**config.mk**
```make
export PLATFORM = asap7
export DESIGN_NAME = cpu_trace_buffer
export DESIGN_NICKNAME = d
export VERILOG_FILES = /design/src/rtl/cpu_trace_buffer_pkg.sv /design/src/rtl/cpu_trace_buffer_ram.sv /design/src/rtl/cpu_trace_buffer.sv
export SDC_FILE = /design/constraint.sdc
export NUM_CORES = 2
export LEC_CHECK = 0
export BUFFER_PORTS_ARGS = -buffer_cell BUFx2_ASAP7_75t_R
export CORE_ASPECT_RATIO = 2
export CORE_MARGIN = 1
export CORE_UTILIZATION = 65
export CORNER = TC
export CTS_BUF_LIST = BUFx4_ASAP7_75t_R
export DETAILED_ROUTE_END_ITERATION = 6
export GPL_TIMING_DRIVEN = 0
export PLACE_DENSITY = 0.89
export SYNTH_ARGS = -nofsm -noshare
export SYNTH_HDL_FRONTEND = slang
export SYNTH_HIERARCHICAL = 1
export SYNTH_MINIMUM_KEEP_SIZE = 0
export SYNTH_SLANG_ARGS = --single-unit
export TNS_END_PERCENT = 30
```
**constraint.sdc**
```tcl
# times in ps, capacitances in fF
create_clock -name clk -period 1260 [get_ports clk]
set_input_delay 189 -clock clk [delete_from_list [all_inputs] [get_ports clk]]
set_output_delay 189 -clock clk [all_outputs]
set_load 1 [all_outputs]
```
**src/rtl/cpu_trace_buffer_pkg.sv**
```systemverilog
// cpu_trace_pkg: shared state encoding, trace record layout and index-width helper
package cpu_trace_pkg;
  typedef enum logic [1:0] {IDLE, ARMED, POST, FROZEN} state_t;
  localparam int REC_PC_W = 32;
  localparam int REC_INSTR_W = 32;
  localparam int REC_RA_W = 5;
  localparam int REC_DA_W = 32;
  typedef struct packed {
    logic [REC_PC_W-1:0]    pc;
    logic [REC_INSTR_W-1:0] instr;
    logic [REC_RA_W-1:0]    regw;
    logic [REC_DA_W-1:0]    daddr;
  } trace_rec_t;
  function automatic int clog2(input int n);
    int r = 0;
    for (int v = n - 1; v > 0; v = v >> 1) r++;
    return r;
  endfunction
endpackage

```
**src/rtl/cpu_trace_buffer_ram.sv**
```systemverilog
// trace_ram: single-write, single-registered-read record store (read returns pre-write contents)
module trace_ram #(
  parameter int DEPTH = 16,
  parameter int AW = 4,
  parameter int W = 101
) (
  input  logic          clk,
  input  logic          reset,
  input  logic          we_i,
  input  logic [AW-1:0] waddr_i,
  input  logic [W-1:0]  wdata_i,
  input  logic          re_i,
  input  logic [AW-1:0] raddr_i,
  output logic [W-1:0]  rdata_o
);
  logic [W-1:0] mem_q [DEPTH];
  always_ff @(posedge clk) begin
    if (we_i) mem_q[waddr_i] <= wdata_i;
  end
  always_ff @(posedge clk or posedge reset) begin
    if (reset) rdata_o <= '0;
    else if (re_i) rdata_o <= mem_q[raddr_i];
  end
endmodule

```
**src/rtl/cpu_trace_buffer.sv**
```systemverilog
// cpu_trace_buffer: circular retired-instruction trace with pc trigger, post window and watchdog freeze
module cpu_trace_buffer
  import cpu_trace_pkg::*;
#(
  parameter int PC_W = 32,
  parameter int INSTR_W = 32,
  parameter int RA_W = 5,
  parameter int DA_W = 32,
  parameter int DEPTH = 16,
  parameter int POST_TRIG = 4,
  parameter int CNT_W = 17,
  parameter int MAX_CYCLES = 512
) (
  input  logic                    clk,
  input  logic                    reset,
  input  logic                    arm,
  input  logic                    cap_en,
  input  logic [PC_W-1:0]         pc,
  input  logic [INSTR_W-1:0]      instr,
  input  logic                    reg_wen,
  input  logic [RA_W-1:0]         reg_waddr,
  input  logic [DA_W-1:0]         dm_addr,
  input  logic                    trig_en,
  input  logic [PC_W-1:0]         trig_pc,
  input  logic                    rd_en,
  input  logic [clog2(DEPTH)-1:0] rd_idx,
  output logic                    rd_valid,
  output logic                    rd_err,
  output logic [PC_W-1:0]         rd_pc,
  output logic [INSTR_W-1:0]      rd_instr,
  output logic [RA_W-1:0]         rd_regw,
  output logic [DA_W-1:0]         rd_daddr,
  output logic [CNT_W-1:0]        cycle_cnt,
  output logic [clog2(DEPTH):0]   entries,
  output logic                    triggered,
  output logic                    done,
  output logic                    timeout
);
  localparam int IW = clog2(DEPTH);
  localparam int RW = PC_W + INSTR_W + RA_W + DA_W;
  state_t state_q;
  logic [IW-1:0] wptr_q, post_q, raddr;
  logic [CNT_W-1:0] cnt_q, cnt_inc;
  logic wrapped_q, trig_q, done_q, tmo_q, valid_q, err_q, errh_q;
  logic cap, hit, wd, oob;
  logic [RW-1:0] rdata;
  assign cap = !arm && cap_en && (state_q == ARMED || state_q == POST);
  assign hit = state_q == ARMED && trig_en && pc == trig_pc;
  assign cnt_inc = &cnt_q ? cnt_q : cnt_q + 1'b1;
  assign wd = cnt_inc == CNT_W'(MAX_CYCLES);
  assign entries = wrapped_q ? (IW+1)'(DEPTH) : {1'b0, wptr_q};
  // Once wrapped, the write pointer sits on the oldest record
  assign raddr = (wrapped_q ? wptr_q : {IW{1'b0}}) + rd_idx;
  assign oob = {1'b0, rd_idx} >= entries;
  assign cycle_cnt = cnt_q;
  assign triggered = trig_q;
  assign done = done_q;
  assign timeout = tmo_q;
  assign rd_valid = valid_q;
  assign rd_err = err_q;
  assign {rd_pc, rd_instr, rd_regw, rd_daddr} = errh_q ? {RW{1'b0}} : rdata;
  trace_ram #(.DEPTH(DEPTH), .AW(IW), .W(RW)) u_ram (
    .clk(clk),
    .reset(reset),
    .we_i(cap),
    .waddr_i(wptr_q),
    .wdata_i({pc, instr, reg_wen ? reg_waddr : {RA_W{1'b0}}, dm_addr}),
    .re_i(rd_en),
    .raddr_i(raddr),
    .rdata_o(rdata)
  );
  always_ff @(posedge clk or posedge reset) begin
    if (reset) begin
      state_q <= IDLE;
      wptr_q <= '0;
      post_q <= '0;
      cnt_q <= '0;
      wrapped_q <= 1'b0;
      trig_q <= 1'b0;
      done_q <= 1'b0;
      tmo_q <= 1'b0;
    end else if (arm) begin
      state_q <= ARMED;
      wptr_q <= '0;
      post_q <= '0;
      cnt_q <= '0;
      wrapped_q <= 1'b0;
      trig_q <= 1'b0;
      done_q <= 1'b0;
      tmo_q <= 1'b0;
    end else if (cap) begin
      wptr_q <= wptr_q + 1'b1;
      cnt_q <= cnt_inc;
      if (&wptr_q) wrapped_q <= 1'b1;
      if (hit) begin
        trig_q <= 1'b1;
        post_q <= IW'(POST_TRIG);
      end else if (state_q == POST) post_q <= post_q - 1'b1;
      if (wd) tmo_q <= 1'b1;
      if (wd || (hit && POST_TRIG == 0) || (state_q == POST && post_q == IW'(1))) begin
        state_q <= FROZEN;
        done_q <= 1'b1;
      end else if (hit) state_q <= POST;
    end
  end
  always_ff @(posedge clk or posedge reset) begin
    if (reset) begin
      valid_q <= 1'b0;
      err_q <= 1'b0;
      errh_q <= 1'b0;
    end else begin
      valid_q <= rd_en;
      err_q <= rd_en && oob;
      if (rd_en) errh_q <= oob;
    end
  end
endmodule

```
==> PnR_summary.wiki <==
{| class="wikitable"
! Metric !! Value
|-
| Number of cells on the worst reg-to-reg path || 12
|-
| Count of buffers from port buffering || 271
|-
| Number of clock sinks seen by CTS || 1,751
|-
| DRT Pass-1 Iters || 5
|-
| Global routing M2 resource utilization || 0.362
|-
| Average cell area after synthesis || 0.130 sq um
|-
| Crit path from || wrapped_q$_DFFE_PP0P_
|-
| Crit end category || flop
|-
| Clock tree from TritonCTS || done
|-
| Number of standard cells after synthesis || 8,789
|-
| Post-CTS setup repair buffer count || 0
|-
| Effective utilization at floorplan || 0.654
|-
| CP required || about 1400 ps
|-
| Fin nets || slightly below 10,000
|-
| Time the worst path needs with I/O delays and setup || 625 ps
|-
| Die footprint || 1940 sq um
|-
| Clk network pwr share || 0.302
|-
| Highest attainable clock frequency || 1600 MHz
|-
| Yosys cell types || 37
|-
| Count of standard-cell rows || 219
|-
| Internal power consumption || 2.88 mW
|-
| Fin. Hold Viols || 0
|-
| Post-synthesis sequential area ratio || 0.457
|-
| Share of power burned in combinational logic || 0.167
|-
| Final cell count without fillers || 10,200
|-
| Maximum count of clock buffers along a single path || 4
|-
| Core box area || roughly 1700 sq um
|-
| Residual DRC || 0
|-
| Unrepaired setup endpoints after global routing || no
|-
| Clk root buf || BUFx4
|-
| Critical path start-end classification || flop to flop
|-
| Async set-reset flop share out of synthesis || 0.0771
|-
| Least-Margin Pin Slew || 167 ps
|-
| Global-route wire length before repair || around 48,000 um
|-
| Synthesis-to-finish area growth || 7.70%
|-
| Number of I/O pins || 272
|-
| Cell leakage power || between 1000 and 1500 nW
|-
| Global-route usage over all layers || 0.206
|-
| Inserted Clock Buffers || 276
|-
| Post-route ant nets || 0
|-
| Switching share of total power || 0.265
|-
| Data arrival time of the worst path || 761 ps
|-
| Detailed-placement wirelength estimate || 25,200 um
|-
| Number of storage elements in the synthesis netlist || around 1,800
|-
| RD Place Congestion || 0.667
|-
| Total power divided by cell area || 3190 nW/um^2
|-
| Placed instance area || 1190 sq um
|-
| Number of DRC markers in iteration 0 || approximately 2,100
|-
| Global Route M3 Usage || 0.472
|-
| Result of the run || completed
|-
| Worst Skew || 10.6 ps
|-
| Sum of overflow across all layers after global routing || 0
|-
| Antenna Cells || 0
|-
| Hold buffer count at CTS || 0
|-
| Number of placed instances, taps included || 9,743
|-
| Maximum number of pins on one net before global-route repair || 43
|-
| Via count of the first global-routing pass || approximately 78,000
|-
| Die Ht || 61.3 um
|-
| Reg-to-reg setup timing slack || 635 ps
|-
| Layout Utilization || 0.704
|-
| DR vias/cell || 8.51
|-
| Layout cell share with drive strength beyond 1 || 0.250
|-
| Total of cells resized after clock tree synthesis || 0
|-
| Headroom to the max-slew limit || 0.479
|-
| Final TNS setup || 0 ps
|-
| Final worst-path cycle share || 0.496
|-
| Yosys warns || 33
|-
| Peak-usage layer in the global routing report || M3
|-
| Max Transition Viols Final || 0
|-
| FF-to-FF Start || wrapped_q$_DFFE_PP0P_
|-
| Finish-stage setup viols || 0
|-
| Latest clock arrival within the worst-skew pair || 148 ps
|-
| Reg2reg end || u_ram/rdata_o[75]$_DFFE_PP0P_
|-
| Average wire per standard cell || 3.40 um
|-
| M4 track demand over resource in global routing || 0.0643
|-
| Net load switching power || approximately 1.0 mW
|-
| Max-Cap Viols || 0
|-
| Crit path max fanout || 10
|-
| Netlist Area Pre-Place || 1140 sq um
|-
| Horizontal die dimension || 31.7 um
|-
| Clock-pin transition on the worst setup and hold timing paths || 20 ps
|-
| Final Routed Wirelength || 34,700 um
|-
| Critical path startpoint category || flop
|-
| Worst setup path endpoint || u_ram/rdata_o[75]$_DFFE_PP0P_
|-
| HP Class || primary input to async pin
|-
| FILL cells || 8,665
|-
| Final cell area excluding filler cells || 1230 sq um
|-
| Total power draw || 3.93 mW
|-
| Sequential fraction of design power || 0.531
|-
| Count of vias placed by the detailed router || 86,765
|-
| Worst VDD drop || 1.26 mV
|-
| H-tree levels || 5
|-
| Most common flop cell mapped by yosys || DFFHQNx1
|}
-- state kept, by name, indices dropped and copies added, names as in the netlist, 2 cells and up --
signal and cells:
u_ram/mem_q 1616, wptr_q 4, post_q 4, u_ram/rdata_o 101
cycle_cnt 17, state_q 2
-- layer usage --
metal | up-vias | routed length (um)
M7 | - | 45
M6 | 17 | 59
M5 | 53 | 2800
M4 | 1632 | 5070
M3 | 8542 | 18200
M2 | 46055 | 8460
M1 | 30466 | -
-- final cells by class --
cell class                      count  area [sq um]  area share
Buffer                            782          63.8      0.0518
Clock buffer                      426          43.5      0.0353
Clock inverter                     29          1.74     0.00141
Inverter                          567          24.9      0.0202
Multi-Input combinational cell   5687           533       0.432
Sequential cell                  1751           522       0.424
Tap cell                          548          16.0      0.0130
Tie cell                          135          5.90     0.00479
Timing Repair Buffer              275          21.0      0.0171
-- Yosys cell counts (all sizes together), types with 17 or more instances --
master / n / area share
AND2: 128 / 0.0098
DFFASRHQN: 135 / 0.045
BUF: 782 / 0.056
OR4: 214 / 0.019
INV: 567 / 0.022
AND3: 17 / 0.0013
NOR2: 1629 / 0.12
XNOR2: 34 / 0.0048
DFFHQN: 1616 / 0.41
AO33: 202 / 0.026
AO21: 1628 / 0.12
OA211: 514 / 0.052
OR3: 19 / 0.0015
NAND2: 1229 / 0.094
-- cells by family (layout without fill, tap and decap cells) --
family	after synthesis	in the layout	share of synthesized area
adder cells (fa/ha/maj)	3	3	0.000472
flip-flops	1751	1751	0.457
XOR/XNOR	37	37	0.00519
AND/OR/NAND/NOR	3262	3262	0.253
AO/OA/AOI/OAI	2385	2385	0.207
buffers and inverters	1349	2079	0.0775
other	2	135	0.0000765
-- placed cells by master, fill, tap and decap left out, types with 3 or more instances in the layout --
| master | instances |
|---|---|
| BUFx4f | 28 |
| XNOR2x2 | 34 |
| AND2x2 | 128 |
| BUFx6f | 21 |
| AOI22x1 | 4 |
| AO21x1 | 1628 |
| AO33x2 | 202 |
| XOR2x2 | 3 |
| BUFx4 | 426 |
| INVx2 | 26 |
| OR3x1 | 19 |
| INVx1 | 565 |
| NOR2x1 | 1629 |
| AND5x1 | 4 |
| DFFASRHQNx1 | 135 |
| AND3x1 | 17 |
| BUFx12f | 18 |
| NAND2x1 | 1229 |
| INVx3 | 3 |
| DFFHQNx1 | 1616 |
| AND4x1 | 13 |
| OA211x2 | 514 |
| BUFx2 | 942 |
| AO221x1 | 7 |
| BUFx3 | 44 |
| TIEHIx1 | 135 |
| OR2x2 | 7 |
| OA21x2 | 7 |
| OR4x1 | 214 |
| AOI21x1 | 7 |
| OAI21x1 | 8 |
-- critical path, cell delays in order (launching register included) --
cell,delay (ps)
DFFASRHQNx1,62
BUFx2,39
NOR2x1,23
NAND2x1,17
FAx1,33
FAx1,79
INVx1,53
NOR2x1,36
BUFx2,58
BUFx2,60
AO33x2,60
OR4x1,37
OA211x2,39
-- how the worst min path moves through the flow --
stage | end | from | cells past startpoint
finish | cycle_cnt[13]$_DFFE_PP0P_ | reset | 2
global route | cycle_cnt[11]$_DFFE_PP0P_ | reset | 2
CTS | u_ram/rdata_o[2]$_DFFE_PP0P_ | reset | 2
detailed placement | timeout$_DFFE_PP0P_ | timeout$_DFFE_PP0P_ | 1
global placement | timeout$_DFFE_PP0P_ | timeout$_DFFE_PP0P_ | 1
floorplan | timeout$_DFFE_PP0P_ | timeout$_DFFE_PP0P_ | 1
-- metrics by stage --
| step | setup slack (ps) | hold WS (ps) |
|---|---|---|
| 6_report | 635 | 54.8 |
| 5_1_grt | 623 | 43.4 |
| 4_1_cts | 632 | 43.8 |
| 3_5_place_dp | 574 | 60.7 |
| 3_3_place_gp | 574 | 59.0 |
| 2_1_floorplan | 740 | 56.5 |
-- power groups by stage --
| stage | registers, mW | clock network (mW) | logic, mW |
|---|---|---|---|
| 3_5_place_dp | 2.14 | 0 | 0.637 |
| 6_report | 2.08 | 1.19 | 0.654 |
| 3_3_place_gp | 2.14 | 0 | 0.626 |
| 4_1_cts | 2.08 | 1.17 | 0.642 |
| 2_1_floorplan | 2.13 | 0 | 0.523 |
| 5_1_grt | 2.09 | 1.23 | 0.672 |
(Power assumes the default switching activity.)
